==> src/rtl/clock_ctrl_pkg.sv <==
// Shared constants for the clock time-set controller.
// Mode encodings and BCD field limits.
package clock_ctrl_pkg;

  localparam logic [1:0] MODE_RUN      = 2'd0;
  localparam logic [1:0] MODE_SET_HOUR = 2'd1;
  localparam logic [1:0] MODE_SET_MIN  = 2'd2;
  localparam logic [1:0] MODE_SET_SEC  = 2'd3;

  localparam logic [7:0] BCD_MAX_HOUR   = 8'h23;
  localparam logic [7:0] BCD_MAX_MINSEC = 8'h59;

  function automatic logic [1:0] next_mode(
    input logic [1:0] m
  );
    return m + 2'd1;
  endfunction

endpackage

==> src/rtl/clock_set_ctrl_if.sv <==
// Button and display bundle of the clock controller.
// master drives buttons, slave drives the display.
interface clock_set_ctrl_if;

  logic       btn_mode;
  logic       btn_up;
  logic       btn_down;
  logic [3:0] cnt_sec1;
  logic [3:0] cnt_sec10;
  logic [3:0] cnt_min1;
  logic [3:0] cnt_min10;
  logic [3:0] cnt_hour1;
  logic [3:0] cnt_hour10;
  logic [1:0] set_mode;
  logic       blink;
  logic       tick_1s;

  modport master (
    output btn_mode, btn_up, btn_down,
    input  cnt_sec1, cnt_sec10,
    input  cnt_min1, cnt_min10,
    input  cnt_hour1, cnt_hour10,
    input  set_mode, blink, tick_1s
  );

  modport slave (
    input  btn_mode, btn_up, btn_down,
    output cnt_sec1, cnt_sec10,
    output cnt_min1, cnt_min10,
    output cnt_hour1, cnt_hour10,
    output set_mode, blink, tick_1s
  );

endinterface

==> src/rtl/bcd_mod_counter.sv <==
// Two-digit BCD counter, modulo MAX+1.
// carry flags the inc that wraps MAX to 00.
module bcd_mod_counter
  import clock_ctrl_pkg::*;
#(
  parameter logic [7:0] MAX = BCD_MAX_MINSEC
) (
  input  logic       clk,
  input  logic       resetn,
  input  logic       inc,
  input  logic       dec,
  input  logic       clr,
  output logic [7:0] q,
  output logic       carry
);

  logic [7:0] q_inc;
  logic [7:0] q_dec;

  always_comb begin
    q_inc = {q[7:4], q[3:0] + 4'd1};
    if (q == MAX)
      q_inc = 8'h00;
    else if (q[3:0] == 4'd9)
      q_inc = {q[7:4] + 4'd1, 4'd0};

    q_dec = {q[7:4], q[3:0] - 4'd1};
    if (q == 8'h00)
      q_dec = MAX;
    else if (q[3:0] == 4'd0)
      q_dec = {q[7:4] - 4'd1, 4'd9};
  end

  assign carry = inc && (q == MAX);

  always_ff @(posedge clk) begin
    if (resetn) begin
      q <= 8'h00;
    end else begin
      unique case (1'b1)
        clr:     q <= 8'h00;
        inc:     q <= q_inc;
        dec:     q <= q_dec;
        default: q <= q;
      endcase
    end
  end

endmodule

==> src/rtl/clock_set_ctrl.sv <==
// Time-keeping and time-setting controller.
// 1 s tick, BCD hh:mm:ss, set FSM, repeat, blink.
module clock_set_ctrl
  import clock_ctrl_pkg::*;
#(
  parameter int TICK_DIV   = 25000000,
  parameter int REPEAT_CYC = 12500000,
  parameter int BLINK_DIV  = 6250000
) (
  input  logic       clk,
  input  logic       resetn,
  clock_set_ctrl_if.slave bus
);

  localparam int TW = $clog2(TICK_DIV + 1);
  localparam int RW = $clog2(REPEAT_CYC + 1);
  localparam int BW = $clog2(BLINK_DIV + 1);

  localparam logic [TW-1:0] TICK_LAST = TW'(TICK_DIV - 1);
  localparam logic [RW-1:0] REP_LAST  = RW'(REPEAT_CYC - 1);
  localparam logic [BW-1:0] BLK_LAST  = BW'(BLINK_DIV - 1);

  logic [1:0]    mode;
  logic          prev_mode;
  logic          prev_up;
  logic          prev_down;
  logic [TW-1:0] tick_cnt;
  logic [RW-1:0] rep_cnt;
  logic [BW-1:0] blk_cnt;
  logic          tick_q;
  logic          blink_q;

  logic rise_mode, rise_up, rise_down;
  logic run, tick_hit;
  logic up_alone, dn_alone, rep_hit;
  logic step_up, step_dn, rep_clr;

  logic [7:0] sec_q, min_q, hour_q;
  logic       sec_carry, min_carry, hour_carry;
  logic       sec_clr, min_inc, min_dec;
  logic       hour_inc, hour_dec;

  assign rise_mode = bus.btn_mode & ~prev_mode;
  assign rise_up   = bus.btn_up   & ~prev_up;
  assign rise_down = bus.btn_down & ~prev_down;

  assign run      = (mode == MODE_RUN);
  assign tick_hit = run && (tick_cnt == TICK_LAST);

  assign up_alone = bus.btn_up & ~bus.btn_down;
  assign dn_alone = bus.btn_down & ~bus.btn_up;
  assign rep_hit  = (rep_cnt == REP_LAST);

  // A mode change always swallows the step.
  assign step_up = ~run & ~rise_mode & up_alone
                 & (rise_up | rep_hit);
  assign step_dn = ~run & ~rise_mode & dn_alone
                 & (rise_down | rep_hit);

  assign rep_clr = run | rise_mode
                 | ~(up_alone | dn_alone)
                 | rise_up | rise_down | rep_hit;

  assign sec_clr  = (mode == MODE_SET_SEC)
                  & (step_up | step_dn);
  assign min_inc  = run ? sec_carry
                  : ((mode == MODE_SET_MIN) & step_up);
  assign min_dec  = (mode == MODE_SET_MIN) & step_dn;
  assign hour_inc = run ? min_carry
                  : ((mode == MODE_SET_HOUR) & step_up);
  assign hour_dec = (mode == MODE_SET_HOUR) & step_dn;

  bcd_mod_counter #(.MAX(BCD_MAX_MINSEC)) u_sec (
    .clk    (clk),
    .resetn (resetn),
    .inc    (tick_hit),
    .dec    (1'b0),
    .clr    (sec_clr),
    .q      (sec_q),
    .carry  (sec_carry)
  );

  bcd_mod_counter #(.MAX(BCD_MAX_MINSEC)) u_min (
    .clk    (clk),
    .resetn (resetn),
    .inc    (min_inc),
    .dec    (min_dec),
    .clr    (1'b0),
    .q      (min_q),
    .carry  (min_carry)
  );

  bcd_mod_counter #(.MAX(BCD_MAX_HOUR)) u_hour (
    .clk    (clk),
    .resetn (resetn),
    .inc    (hour_inc),
    .dec    (hour_dec),
    .clr    (1'b0),
    .q      (hour_q),
    .carry  (hour_carry)
  );

  always_ff @(posedge clk) begin
    if (resetn) begin
      prev_mode <= 1'b0;
      prev_up   <= 1'b0;
      prev_down <= 1'b0;
      mode      <= MODE_RUN;
      tick_cnt  <= '0;
      tick_q    <= 1'b0;
      rep_cnt   <= '0;
    end else begin
      prev_mode <= bus.btn_mode;
      prev_up   <= bus.btn_up;
      prev_down <= bus.btn_down;
      if (rise_mode)
        mode <= next_mode(mode);
      tick_q <= tick_hit;
      if (!run || tick_hit)
        tick_cnt <= '0;
      else
        tick_cnt <= tick_cnt + 1'b1;
      if (rep_clr)
        rep_cnt <= '0;
      else
        rep_cnt <= rep_cnt + 1'b1;
    end
  end

  // Each SET entry restarts the blink phase lit.
  always_ff @(posedge clk) begin
    if (resetn) begin
      blink_q <= 1'b0;
      blk_cnt <= '0;
    end else if (rise_mode) begin
      blink_q <= (mode != MODE_SET_SEC);
      blk_cnt <= '0;
    end else if (run) begin
      blink_q <= 1'b0;
      blk_cnt <= '0;
    end else if (blk_cnt == BLK_LAST) begin
      blink_q <= ~blink_q;
      blk_cnt <= '0;
    end else begin
      blk_cnt <= blk_cnt + 1'b1;
    end
  end

  assign bus.cnt_sec1   = sec_q[3:0];
  assign bus.cnt_sec10  = sec_q[7:4];
  assign bus.cnt_min1   = min_q[3:0];
  assign bus.cnt_min10  = min_q[7:4];
  assign bus.cnt_hour1  = hour_q[3:0];
  assign bus.cnt_hour10 = hour_q[7:4];
  assign bus.set_mode   = mode;
  assign bus.blink      = blink_q;
  assign bus.tick_1s    = tick_q;

  logic unused_ok;
  assign unused_ok = hour_carry;

endmodule

==> src/flat_wrapper.sv <==
// flat-port wrapper written by rule: the top's interface ports become plain ports
module clock_set_ctrl_flat import clock_ctrl_pkg::*;
#(
  parameter int TICK_DIV   = 25000000,
  parameter int REPEAT_CYC = 12500000,
  parameter int BLINK_DIV  = 6250000
)
  (clk, resetn, bus_btn_mode, bus_btn_up, bus_btn_down, bus_cnt_sec1, bus_cnt_sec10, bus_cnt_min1, bus_cnt_min10, bus_cnt_hour1, bus_cnt_hour10, bus_set_mode, bus_blink, bus_tick_1s);
  clock_set_ctrl_if bus_i ();
  input  logic clk;
  input  logic resetn;
  input wire logic [$bits(bus_i.btn_mode)-1:0] bus_btn_mode;
  input wire logic [$bits(bus_i.btn_up)-1:0] bus_btn_up;
  input wire logic [$bits(bus_i.btn_down)-1:0] bus_btn_down;
  output wire logic [$bits(bus_i.cnt_sec1)-1:0] bus_cnt_sec1;
  output wire logic [$bits(bus_i.cnt_sec10)-1:0] bus_cnt_sec10;
  output wire logic [$bits(bus_i.cnt_min1)-1:0] bus_cnt_min1;
  output wire logic [$bits(bus_i.cnt_min10)-1:0] bus_cnt_min10;
  output wire logic [$bits(bus_i.cnt_hour1)-1:0] bus_cnt_hour1;
  output wire logic [$bits(bus_i.cnt_hour10)-1:0] bus_cnt_hour10;
  output wire logic [$bits(bus_i.set_mode)-1:0] bus_set_mode;
  output wire logic [$bits(bus_i.blink)-1:0] bus_blink;
  output wire logic [$bits(bus_i.tick_1s)-1:0] bus_tick_1s;
  assign bus_i.btn_mode = bus_btn_mode;
  assign bus_i.btn_up = bus_btn_up;
  assign bus_i.btn_down = bus_btn_down;
  assign bus_cnt_sec1 = bus_i.cnt_sec1;
  assign bus_cnt_sec10 = bus_i.cnt_sec10;
  assign bus_cnt_min1 = bus_i.cnt_min1;
  assign bus_cnt_min10 = bus_i.cnt_min10;
  assign bus_cnt_hour1 = bus_i.cnt_hour1;
  assign bus_cnt_hour10 = bus_i.cnt_hour10;
  assign bus_set_mode = bus_i.set_mode;
  assign bus_blink = bus_i.blink;
  assign bus_tick_1s = bus_i.tick_1s;
  clock_set_ctrl #(.TICK_DIV(TICK_DIV), .REPEAT_CYC(REPEAT_CYC), .BLINK_DIV(BLINK_DIV)) u_core (.clk(clk), .resetn(resetn), .bus(bus_i));
endmodule
==> config.mk <==
export PLATFORM = asap7
export DESIGN_NAME = clock_set_ctrl_flat
export DESIGN_NICKNAME = d
export VERILOG_FILES = /design/src/rtl/clock_ctrl_pkg.sv /design/src/rtl/clock_set_ctrl_if.sv /design/src/rtl/bcd_mod_counter.sv /design/src/rtl/clock_set_ctrl.sv /design/src/flat_wrapper.sv
export SDC_FILE = /design/constraint.sdc
export NUM_CORES = 1
export LEC_CHECK = 0
export BUFFER_PORTS_ARGS = -buffer_cell BUFx2_ASAP7_75t_R
export CAP_MARGIN = 10
export CORE_AREA = 1 1 13.2 13.4
export CORNER = BC
export CTS_CLUSTER_SIZE = 24
export DETAILED_ROUTE_END_ITERATION = 6
export DIE_AREA = 0 0 14.2 14.4
export PLACE_DENSITY = 0.76
export SYNTH_ARGS = -nofsm -noshare
export SYNTH_HDL_FRONTEND = slang
export SYNTH_SLANG_ARGS = --single-unit
==> constraint.sdc <==
# times in ps, capacitances in fF
create_clock -name clk -period 260 [get_ports clk]
set_input_delay 52 -clock clk [delete_from_list [all_inputs] [get_ports clk]]
set_output_delay 52 -clock clk [all_outputs]
set_load 1 [all_outputs]
==> asap7_excerpts/config.mk <==
# Some lines of asap7/config.mk
# The design's config.mk overrides what is set with ?=.
export DONT_USE_CELLS          = *x1p*_ASAP7* *xp*_ASAP7*
export DONT_USE_CELLS          += SDF* ICG*
export IO_PLACER_H             ?= M4
export IO_PLACER_V             ?= M5
export MIN_ROUTING_LAYER       ?= M2
export MIN_CLK_ROUTING_LAYER   ?= M4
export MAX_ROUTING_LAYER       ?= M7
==> asap7_excerpts/tech.lef <==
# Some lines of asap7/lef/asap7_tech_1x_201209.lef
LAYER M1
  TYPE ROUTING ;
  DIRECTION VERTICAL ;
  PITCH 0.036 ;
  WIDTH 0.018 ;
END M1
LAYER M2
  TYPE ROUTING ;
  DIRECTION HORIZONTAL ;
  WIDTH 0.018 ;
  PITCH 0.045 0.036 ;
END M2
LAYER M3
  TYPE ROUTING ;
  DIRECTION VERTICAL ;
  PITCH 0.036 ;
  WIDTH 0.018 ;
END M3
LAYER M4
  TYPE ROUTING ;
  DIRECTION HORIZONTAL ;
  PITCH 0.048 ;
  WIDTH 0.024 ;
END M4
LAYER M5
  TYPE ROUTING ;
  DIRECTION VERTICAL ;
  PITCH 0.048 ;
  WIDTH 0.024 ;
END M5
LAYER M6
  TYPE ROUTING ;
  DIRECTION HORIZONTAL ;
  PITCH 0.064 ;
  WIDTH 0.032 ;
END M6
LAYER M7
  TYPE ROUTING ;
  DIRECTION VERTICAL ;
  PITCH 0.064 ;
  WIDTH 0.032 ;
  TYPE ROUTING ;
  DIRECTION VERTICAL ;
END M7
# Some lines of asap7/lef/asap7sc7p5t_28_R_1x_220121a.lef
SITE asap7sc7p5t
  CLASS CORE ;
  SIZE 0.054 BY 0.270 ;
END asap7sc7p5t
==> asap7_excerpts/setRC.tcl <==
# Some lines of asap7/setRC.tcl
# Resistance in kohm and capacitance in fF, per um of wire. Final timing uses extracted values instead.
set_layer_rc -layer M2 -resistance 4.62311E-02 -capacitance 1.84542E-01
set_layer_rc -layer M3 -resistance 3.63251E-02 -capacitance 1.53955E-01
set_layer_rc -layer M4 -resistance 2.03083E-02 -capacitance 1.89434E-01
set_layer_rc -layer M5 -resistance 1.93005E-02 -capacitance 1.71593E-01
set_layer_rc -layer M6 -resistance 1.18619E-02 -capacitance 1.76146E-01
set_layer_rc -layer M7 -resistance 1.25311E-02 -capacitance 1.47030E-01
set_wire_rc -signal -resistance 3.23151E-02 -capacitance 1.73323E-01
set_wire_rc -clock -resistance 5.13971E-02 -capacitance 1.44549E-01
==> asap7_excerpts/cells.lib <==
/* Parts of the Liberty data used for synthesis and timing (excerpt, values as in the source).
   Cells: for some kinds of gate, the type with the most total area after synthesis (run 1). It also
   covers part of the worst setup path after synthesis (run 1). Delay tables are given for some arcs
   of that path, cut to the rows and columns near its slews and loads. Further tables are examples,
   with their first few index points only. All files have the units and conditions of the first.
   Other cells, attributes and tables are omitted. */
/* asap7/lib/NLDM/asap7sc7p5t_SIMPLE_RVT_FF_nldm_211120.lib.gz */
library (asap7sc7p5t_SIMPLE_RVT_FF_nldm_250407) {
  delay_model : table_lookup;
  capacitive_load_unit (1,ff);
  leakage_power_unit : "1pW";
  time_unit : "1ps";
  voltage_unit : "1V";
  nom_temperature : 0;
  nom_voltage : 0.77;
  operating_conditions (FF_0.77_0) {
    process : 1;
    temperature : 0;
    voltage : 0.77;
  }
  lu_table_template (delay_template_7x7) {
    variable_1 : input_net_transition;
    variable_2 : total_output_net_capacitance;
  }
  cell (AND2x4_ASAP7_75t_R) {
    area : 0.1458;
    pin (Y) {
      direction : output;
      function : "(A * B)";
      timing () {
        related_pin : "B";
        timing_sense : positive_unate;
        timing_type : combinational;
        cell_rise (delay_template_7x7) {
          index_1 ("5, 10");
          index_2 ("2.88, 5.76");
          values ( \
            "14.0492, 16.5452", \
            "15.5063, 17.9984" \
          );
        }
      }
    }
    pin (A) {
      direction : input;
      capacitance : 1.12829;
    }
    pin (B) {
      direction : input;
      capacitance : 1.0873;
    }
  }
  cell (AND3x1_ASAP7_75t_R) {
    area : 0.08748;
    cell_leakage_power : 64.4823;
    leakage_power () {
      value : 64.4823;
    }
    pin (Y) {
      direction : output;
      function : "(A * B * C)";
    }
    pin (A) {
      direction : input;
      capacitance : 0.653322;
    }
    pin (B) {
      direction : input;
      capacitance : 0.612447;
    }
    pin (C) {
      direction : input;
      capacitance : 0.645417;
    }
  }
  cell (NAND2x1_ASAP7_75t_R) {
    area : 0.08748;
    cell_leakage_power : 73.0228;
    leakage_power () {
      value : 73.0228;
    }
    pin (Y) {
      direction : output;
      function : "(!A) + (!B)";
    }
    pin (A) {
      direction : input;
      capacitance : 1.07898;
    }
    pin (B) {
      direction : input;
      capacitance : 1.08055;
    }
  }
  cell (OR3x1_ASAP7_75t_R) {
    area : 0.08748;
    pin (Y) {
      direction : output;
      function : "(A) + (B) + (C)";
      timing () {
        related_pin : "C";
        timing_sense : positive_unate;
        timing_type : combinational;
        cell_fall (delay_template_7x7) {
          index_1 ("10, 20, 40");
          index_2 ("1.44, 2.88, 5.76");
          values ( \
            "23.1986, 27.4568, 34.8433", \
            "24.8895, 29.1497, 36.5426", \
            "27.5249, 31.9081, 39.4055" \
          );
        }
      }
    }
    pin (A) {
      direction : input;
      capacitance : 0.653695;
    }
    pin (B) {
      direction : input;
      capacitance : 0.613187;
    }
    pin (C) {
      direction : input;
      capacitance : 0.646268;
    }
  }
  cell (OR3x2_ASAP7_75t_R) {
    area : 0.10206;
    pin (Y) {
      direction : output;
      function : "(A) + (B) + (C)";
      timing () {
        related_pin : "C";
        timing_sense : positive_unate;
        timing_type : combinational;
        cell_fall (delay_template_7x7) {
          index_1 ("20, 40");
          index_2 ("2.88, 5.76");
          values ( \
            "29.9376, 34.6591", \
            "32.9546, 37.7433" \
          );
        }
      }
    }
    pin (A) {
      direction : input;
      capacitance : 0.654571;
    }
    pin (B) {
      direction : input;
      capacitance : 0.613134;
    }
    pin (C) {
      direction : input;
      capacitance : 0.643408;
    }
  }
  cell (OR5x1_ASAP7_75t_R) {
    area : 0.11664;
    pin (Y) {
      direction : output;
      function : "(A) + (B) + (C) + (D) + (E)";
      timing () {
        related_pin : "A";
        timing_sense : positive_unate;
        timing_type : combinational;
        cell_fall (delay_template_7x7) {
          index_1 ("20, 40");
          index_2 ("2.88, 5.76");
          values ( \
            "36.6507, 45.1517", \
            "41.723, 50.2192" \
          );
        }
      }
      timing () {
        related_pin : "D";
        timing_sense : positive_unate;
        timing_type : combinational;
        cell_fall (delay_template_7x7) {
          index_1 ("20, 40");
          index_2 ("1.44, 2.88, 5.76");
          values ( \
            "36.7786, 41.9195, 50.4247", \
            "39.5975, 44.7668, 53.2798" \
          );
        }
      }
    }
    pin (A) {
      direction : input;
      capacitance : 0.56734;
    }
    pin (B) {
      direction : input;
      capacitance : 0.522478;
    }
    pin (C) {
      direction : input;
      capacitance : 0.520474;
    }
    pin (D) {
      direction : input;
      capacitance : 0.52088;
    }
    pin (E) {
      direction : input;
      capacitance : 0.561649;
    }
  }
  cell (XOR2x2_ASAP7_75t_R) {
    area : 0.16038;
    pin (Y) {
      direction : output;
      function : "(A * !B) + (!A * B)";
      timing () {
        related_pin : "B";
        timing_sense : non_unate;
        timing_type : combinational;
        cell_rise (delay_template_7x7) {
          index_1 ("10, 20");
          index_2 ("1.44, 2.88");
          values ( \
            "25.3921, 28.0178", \
            "28.3523, 30.9757" \
          );
        }
      }
    }
    pin (A) {
      direction : input;
      capacitance : 0.995826;
    }
    pin (B) {
      direction : input;
      capacitance : 1.08174;
    }
  }
}
/* asap7/lib/NLDM/asap7sc7p5t_SEQ_RVT_FF_nldm_220123.lib */
library (asap7sc7p5t_SEQ_RVT_FF_nldm_220123) {
  lu_table_template (delay_template_7x7) {
    variable_1 : input_net_transition;
    variable_2 : total_output_net_capacitance;
  }
  power_lut_template (passive_power_template_7x1) {
    variable_1 : input_transition_time;
  }
  cell (DFFHQNx1_ASAP7_75t_R) {
    area : 0.2916;
    leakage_power () {
      value : 150.698;
    }
    pin (QN) {
      direction : output;
      function : "IQN";
      timing () {
        related_pin : "CLK";
        timing_sense : non_unate;
        timing_type : rising_edge;
        cell_fall (delay_template_7x7) {
          index_1 ("5, 10, 20");
          index_2 ("2.88, 5.76");
          values ( \
            "41.5655, 50.4255", \
            "43.095, 51.954", \
            "45.8049, 54.6668" \
          );
        }
      }
    }
    pin (CLK) {
      direction : input;
      capacitance : 0.52201;
      internal_power () {
        when : "(!D * !QN)";
        fall_power (passive_power_template_7x1) {
          index_1 ("5, 10");
          values ( \
            "0.729938, 0.724046" \
          );
        }
      }
    }
    pin (D) {
      direction : input;
      capacitance : 0.62135;
    }
    ff (IQN,IQNN) {
      clocked_on : "CLK";
      next_state : "!D";
    }
  }
}
### Use of the excerpt's cells after synthesis (run 1)

Cells by type:

| cell type | count | area of all instances (um2) |
|---|---|---|
| DFFHQNx1 | 103 | 30.035 |
| AND3x1 | 66 | 5.774 |
| NAND2x1 | 56 | 4.899 |
| OR3x1 | 51 | 4.461 |
| OR5x1 | 18 | 2.100 |
| XOR2x2 | 12 | 1.925 |
| AND2x4 | 1 | 0.146 |
| OR3x2 | 1 | 0.102 |
| types not in the excerpt (30) | 306 | 29.802 |
| all cells | 614 | 79.242 |

### Worst setup path after synthesis (run 1), arc by arc

Ideal clock, no wire load.

| launch | value |
|---|---|
| kind | register to register |
| launch clock arrival | 0.0 ps |

Arcs:

| cell type | timing arc | transitions | slew at the input (ps) | fanout | load (fF) | arc delay (ps) |
|---|---|---|---|---|---|---|
| DFFHQNx1 | CLK->QN | rise->fall | 0.0 | 5 | 3.99 | 43.5 |
| OR5x1 | A->Y | fall->fall | 30.0 | 7 | 4.67 | 44.5 |
| OR5x1 | D->Y | fall->fall | 31.2 | 6 | 4.10 | 47.1 |
| OR4x1 | D->Y | fall->fall | 28.5 | 4 | 3.24 | 37.4 |
| OR3x2 | C->Y | fall->fall | 22.6 | 7 | 5.19 | 34.1 |
| OR3x1 | C->Y | fall->fall | 19.8 | 2 | 1.68 | 25.5 |
| XOR2x2 | B->Y | fall->rise | 13.4 | 1 | 1.09 | 25.7 |
| AND2x4 | B->Y | rise->rise | 8.0 | 1 | 0.62 | 13.0 |

| end of the path | value |
|---|---|
| data arrival time | 270.9 ps |
| data required time | 245.1 ps |
| path slack | -25.8 ps |

==> results.py, run 1 <==
metrics = {
    "sta": {
        "rsz0062_at_grt": "yes",
        "hold-worst-slack_ps": 14.6,
        "fmax_mhz": 3910,
        "fin_crit_ps": 256,
        "tns_ps": 0,
        "hold_violations": 0,
        "relSlewSlack_pct": 77.9,
        "worst_pin_slew_ps": 70.7,
        "slew_violations": 0,
        "fin_crit_sh_pct": 98.4,
        "finalSetupViolCount": 0,
        "finClkSkew_ps": 4.55,
    },
    "worst_setup_path": {
        "worst-path-buf-inv": 0,
        "crit_family": "simple AND/OR/NAND/NOR gates",
        "endpoint": "u_core.u_min.q[6]",
        "rr_startpoint": "u_core.tick_cnt[22]",
        "cp.required_ps": 309,
        "reg2reg_slack_ps": 4,
        "critPathMaxStageDelay_ps": 42,
        "start_kind": "flop",
        "worstPathCellList": "OR5x1, OR5x1, OR4x1, OR3x2, AO211x2, AO221x1, OA211x2",
        "cpMostUsedCell": "OR5x1",
        "arrival_ps": 305,
        "ff2ff_path_depth": 7,
        "reg2reg_to": "u_core.u_min.q[6]",
        "cp_max_fo": 5,
        "end_kind": "flop",
        "startpoint": "u_core.tick_cnt[22]",
        "path_depth": 7,
        "path_class": "flop to flop",
        "crit_slowest_cell": "OR5x1",
    },
    "final_layout": {
        "drive_above_1_share_pct": 36.5,
        "nFillCells": 766,
        "syn2layout_area_growth_pct": 16.1,
        "nNetsFinal": 717,
        "insertedDiodeCount": 0,
    },
    "cts": {
        "cts_sinks": 103,
        "cts_made_buffers": 9,
        "clockBufferDepth": 2,
        "htreeDepth": 3,
        "clock_latency_ps": 51,
        "clk_pin_slew_ps": 23,
        "root_buffer": "BUFx4",
        "cts_tree": "built",
    },
    "yosys": {
        "synth_cells": 614,
        "yosysUniqueCellTypes": 38,
        "avgSynthCellArea_um2": 0.129,
        "synth_seq_area_share_pct": 37.9,
        "synth_area_um2": 79.2,
        "async_flop_share_pct": 0,
        "synth_fp_nets": 619,
        "synth-seq-cells": 103,
        "synth_warnings": 1,
        "synth_top_flop_cell": "DFFHQNx1",
    },
    "routing": {
        "wl_m2_um": 550,
        "m3WireLength_um": 745,
        "drt_wl_total_mm": 1.44,
        "route.m4.wl_um": 105,
        "ant_nets": 0,
        "drc": 0,
        "via_count": 5867,
        "drt-initial-drc-count": 180,
        "dr.pass1.iters": 4,
        "wl_per_cell_um": 1.78,
        "vias_per_cell": 7.27,
    },
    "floorplanning": {
        "rows": 45,
        "die_y_um": 14.4,
        "core_area_um2": 148,
        "start_util_pct": 53.7,
        "io-pin-count": 33,
        "die_w_um": 14.2,
        "die-area_um2": 204,
    },
    "min_path": {
        "hold_path.class": "primary input to flop",
    },
    "placement": {
        "hpwl_mm": 1.06,
        "gp_congestion": 0.579,
        "io_buffers": 32,
    },
    "power": {
        "leakagePower_uw": 0.0647,
        "irDropWorstVdd_mv": 4.70,
        "p_per_area_nw_per_um2": 11700,
    },
    "global_route": {
        "grt_start_max_net_pins": 25,
        "grt_pass1_wl_mm": 2.38,
        "grt_pass1_vias": 5485,
        "gr-usage-all-layers_pct": 8.67,
        "grt_overflow": 0,
    },
    "outcome": {
        "status": "finished, final reports clean",
    },
    "job": {
        "drv_cap": 0,
    },
}
-- flip-flops by register name, indices dropped and copies added, names as in the netlist --
name / cells
u_core.u_min.q: 8
u_core.rep_cnt: 24
u_core.bus.tick_1s: 1
u_core.prev_up: 1
u_core.prev_down: 1
u_core.u_hour.q: 8
u_core.blk_cnt: 23
u_core.prev_mode: 1
u_core.bus.set_mode: 2
u_core.tick_cnt: 25
u_core.bus.blink: 1
u_core.u_sec.q: 8
-- stage by stage --
step / instances / instance area, um2 / setup WS, ps / power (uW) / utilization (%)
6_report: 807 / 92.0 / 4.06 / 1070 / 62.3
5_1_grt: 807 / 92.0 / -2.46 / 1100 / 62.3
4_1_cts: 800 / 91.2 / 0.589 / 1080 / 61.8
3_5_place_dp: 781 / 88.7 / -11.6 / 726 / 60.1
3_3_place_gp: 781 / 88.7 / -7.58 / 724 / 60.1
2_1_floorplan: 614 / 79.4 / -25.6 / 704 / -
-- cell type report --
type / count / area, um2 / area share, %
flip-flops and latches: 103 / 30.0 / 32.6
clock inverters: 4 / 0.612 / 0.666
well taps: 90 / 2.62 / 2.85
multi-input cells: 433 / 45.2 / 49.1
clock buffers: 12 / 1.50 / 1.63
inverters: 52 / 2.29 / 2.49
repair buffers: 113 / 9.74 / 10.6
-- report_power, final --
group / switching [uW] / internal, uW
clock network: 214 / 157
logic: 49.9 / 45.2
registers: 6.12 / 602
total: 270 / 804
-- what timing repair did --
action / in CTS / in global routing
endpoints found under the setup margin: 8 / 11
pin swaps: 3 / 8
hold buffers: 0 / 0
setup buffers: 3 / 7
gates resized for setup: 2 / 6
hold endpoints to repair: 0 / 0
-- cells by family after synthesis --
family          count (synthesis)  synth area share (%)
simple gates                  310                  36.2
xor+xnor                       23                  4.66
compound gates                100                  16.0
flops                         103                  37.9
buf+inv                        78                  5.30
-- worst min path at each step --
stage / start / to / cells past startpoint
6_report: bus_btn_mode / u_core.prev_mode / 2
5_1_grt: bus_btn_mode / u_core.prev_mode / 2
4_1_cts: bus_btn_mode / u_core.prev_mode / 2
3_5_place_dp: u_core.blk_cnt[14] / u_core.blk_cnt[14] / 1
3_3_place_gp: u_core.blk_cnt[14] / u_core.blk_cnt[14] / 1
2_1_floorplan: u_core.blk_cnt[14] / u_core.blk_cnt[14] / 1
-- synth_stat cells (3+ instances only) --
| cell type | count | area [um2] |
|---|---|---|
| DFFHQNx1 | 103 | 30.0 |
| AND3x1 | 66 | 5.77 |
| NAND2x1 | 56 | 4.90 |
| INVx1 | 51 | 2.23 |
| OR3x1 | 51 | 4.46 |
| AND2x2 | 35 | 3.06 |
| OR2x2 | 35 | 3.06 |
| BUFx2 | 25 | 1.82 |
| OR4x1 | 19 | 1.94 |
| OR5x1 | 18 | 2.10 |
| AO21x1 | 17 | 1.49 |
| OAI21x1 | 15 | 1.75 |
| OA211x2 | 14 | 1.63 |
| AOI21x1 | 12 | 1.40 |
| XOR2x2 | 12 | 1.92 |
| NOR2x1 | 11 | 0.962 |
| OA21x2 | 11 | 1.12 |
| XNOR2x2 | 11 | 1.76 |
| AO221x1 | 7 | 1.02 |
| AOI211x1 | 7 | 1.22 |
| AND5x1 | 6 | 0.700 |
| AND4x1 | 5 | 0.510 |
| NAND3x1 | 5 | 0.802 |
| OAI22x1 | 3 | 0.437 |
-- worst register-to-register path: cells and delay by family, from the launching register on --
kind | cells | stage delay [ps]
AOI/OAI and AO/OA | 3 | 74
DFF | 1 | 40
and+or+nand+nor | 4 | 141
-- metal layers --
| metal | share of wire [%] | track usage (%) | vias up |
|---|---|---|---|
| M7 | 0 | 0 | - |
| M6 | 0 | 0 | 0 |
| M5 | 2.5 | 2.56 | 0 |
| M4 | 7.3 | 1.76 | 31 |
| M3 | 52 | 18.2 | 288 |
| M2 | 38 | 19.4 | 3185 |
| M1 | - | - | 2363 |
-- cells in the final DEF (no fill, tap or decap), types with 19 or more instances in the layout --
master    netlist  routed
DFFHQNx1      103     103
BUFx3           1      75
INVx1          51      51
AND3x1         66      65
OR2x2          35      35
BUFx2          25      32
OR4x1          19      19
OR3x1          51      49
AND2x2         35      35
NAND2x1        56      56
Note: power is estimated with default switching activity, not from simulation.
==> run 2, diff against run 1 <==
--- a/config.mk
+++ b/config.mk
@@ -7,12 +7,14 @@
 export LEC_CHECK = 0
 export BUFFER_PORTS_ARGS = -buffer_cell BUFx2_ASAP7_75t_R
 export CAP_MARGIN = 10
-export CORE_AREA = 1 1 13.2 13.4
+export CORE_AREA = 1 1 13.5 13.7
 export CORNER = BC
 export CTS_CLUSTER_SIZE = 24
 export DETAILED_ROUTE_END_ITERATION = 6
-export DIE_AREA = 0 0 14.2 14.4
-export PLACE_DENSITY = 0.76
+export DIE_AREA = 0 0 14.5 14.7
+export PLACE_DENSITY = 0.74
 export SYNTH_ARGS = -nofsm -noshare
 export SYNTH_HDL_FRONTEND = slang
+export SYNTH_HIERARCHICAL = 1
+export SYNTH_MINIMUM_KEEP_SIZE = 0
 export SYNTH_SLANG_ARGS = --single-unit
==> constraint.sdc (replaced) <==
# times in ps, capacitances in fF
create_clock -name clk -period 330 [get_ports clk]
set_input_delay 66 -clock clk [delete_from_list [all_inputs] [get_ports clk]]
set_output_delay 66 -clock clk [all_outputs]
set_load 1 [all_outputs]
==> run 2 against run 1 <==
  * The run now ends with setup timing unresolved
  * Core utilization down 0.29 points
  * Total power is 21% lower
  * Combinational power about the same
  * Non-clock buffer count grew 7
  * Clock skew shrank 1.1 ps
  * Synthesized cell count is 10% higher
  * Synthesized area rose by 6.6%
  * Fmax decreased by 32%
  * Via count up 7.0%
==> results.py, run 2 <==
metrics = {
    "outcome": {
        "status": "finished with violations",
        "violations": "setup timing",
    },
    "worst_setup_path": {
        "ff2ff_path_depth": 14,
        "end_kind": "flop",
        "cpMostUsedCell": "AND4x1",
        "cp_max_fo": 5,
        "cp.required_ps": 372,
        "start_kind": "flop",
        "crit_slowest_cell": "DFFHQNx1",
        "critPathMaxStageDelay_ps": 42,
        "arrival_ps": 416,
        "path_class": "flop to flop",
        "worstPathCellList": "AND4x1, AND5x1, AND4x1, AND5x2, AND4x1, AO32x1, AND5x2, AND4x1, AO32x1, BUFx6f, AND5x2, OA21x2, OA222x2, AO21x1",
    },
    "floorplanning": {
        "die-area_um2": 213,
        "die_y_um": 14.7,
        "rows": 46,
        "core_area_um2": 155,
        "io-pin-count": 33,
        "die_w_um": 14.5,
        "start_util_pct": 54.5,
    },
    "min_path": {
        "hold_path.class": "primary input to flop",
        "whs_path_depth": 2,
    },
    "cts": {
        "clock_latency_ps": 49,
        "cts_made_buffers": 9,
        "root_buffer": "BUFx4",
        "clk_pin_slew_ps": 22,
        "cts_tree": "built",
        "cts_sinks": 103,
        "clockBufferDepth": 2,
        "htreeDepth": 3,
        "hold_buffers": 0,
    },
    "sta": {
        "fmax_mhz": 2670,
        "rsz0062_at_grt": "yes",
        "relSlewSlack_pct": 61.9,
        "setup_ws_ps": -44.2,
        "finalSetupViolCount": 8,
        "fin_crit_sh_pct": 113,
        "hold-worst-slack_ps": 28.9,
        "finClkSkew_ps": 3.42,
        "slew_violations": 0,
        "hold_violations": 0,
        "fin_crit_ps": 374,
        "worst_pin_slew_ps": 122,
    },
    "global_route": {
        "grt_overflow": 0,
        "gr-usage-all-layers_pct": 8.87,
        "grt_pass1_vias": 5900,
        "grt_pass1_wl_mm": 2.57,
        "grt_start_max_net_pins": 25,
    },
    "final_layout": {
        "syn2layout_area_growth_pct": 13.8,
        "layout_commonest_cell": "DFFHQNx1",
        "layout_common_cells": "DFFHQNx1, BUFx3, NAND2x1, AND3x1, INVx1",
        "fin_area_um2": 96.1,
        "drive_above_1_share_pct": 36.1,
        "regMostFlops": "u_core/tick_cnt",
        "insertedDiodeCount": 0,
        "largest_reg_flops": 25,
        "reg_top3": "u_core/tick_cnt: 25 flops, u_core/rep_cnt: 24 flops, u_core/blk_cnt: 23 flops",
        "nFillCells": 796,
        "nNetsFinal": 785,
    },
    "routing": {
        "wl_m2_um": 605,
        "route.m4.wl_um": 105,
        "m3WireLength_um": 778,
        "vias_per_cell": 7.16,
        "ant_nets": 0,
        "via_count": 6276,
        "dr.pass1.iters": 4,
        "wl_per_cell_um": 1.73,
        "drt_wl_total_mm": 1.52,
        "drc": 0,
        "drt-initial-drc-count": 211,
    },
    "placement": {
        "post-place-ws_ps": -45.5,
        "gp_congestion": 0.561,
        "io_buffers": 32,
        "hpwl_mm": 1.12,
        "placed_area_um2": 93.2,
    },
    "yosys": {
        "synth_cells": 678,
        "avgSynthCellArea_um2": 0.125,
        "synth_area_um2": 84.4,
        "synth_warnings": 36,
    },
    "power": {
        "p_per_area_nw_per_um2": 8880,
        "leakagePower_uw": 0.0671,
        "irDropWorstVdd_mv": 2.73,
    },
    "job": {
        "drv_cap": 0,
    },
}
## run 2: layout make-up
type                    instances  area, um2  area share, %
clock inverters                 2      0.146          0.152
repair buffers                120       10.3           10.7
flip-flops and latches        103       30.0           31.3
multi-input cells             479       48.4           50.4
well taps                      92       2.68           2.79
inverters                      59       2.61           2.72
clock buffers                  13       1.57           1.64
tie cells                       8      0.350          0.364
## run 2: timing repair
item                                    4_1_cts  5_1_grt
resized for setup                             3        1
pin swaps                                    15        8
setup buffers                                 4        7
endpoints found under the setup margin        9        9
## run 2: per-stage QoR
step,total power [uW],std cells,utilization (%),setup TNS (ps)
3_5_place_dp,593,851,60.2,-262
6_report,853,876,62.0,-254
5_1_grt,872,876,62.0,-316
4_1_cts,853,870,61.7,-233
3_3_place_gp,592,851,60.2,-240
2_1_floorplan,577,685,-,-651
## run 2: report_power, final
group | internal [uW] | switching [uW] | total (uW)
Clock | 121 | 154 | 275
Combinational | 44.6 | 50.8 | 95.5
Sequential | 476 | 6.64 | 483
## run 2: worst max-delay path, delay by kind of cell (launching register included)
family          cells  cell delay [ps]
flops               1               42
buf+inv             1               16
compound gates      5              103
simple gates        8              204
## run 2: per-layer routing
metal,GRT usage (%),part of all wire [%]
M4,2.23,6.9
M2,19.9,40
M6,0,0
M7,0,0
M5,2.34,1.8
M3,18.5,51
## run 2: path summary, 6_finish.rpt
check                           slack [ps]                  to                from
worst max-delay path                   -44  u_core/u_hour/q[7]  u_core/tick_cnt[6]
worst min-delay path                    29    u_core/prev_mode        bus_btn_mode
worst max register to register         -44  u_core/u_hour/q[7]  u_core/tick_cnt[6]
worst min register to register          48  u_core/blk_cnt[12]  u_core/blk_cnt[12]
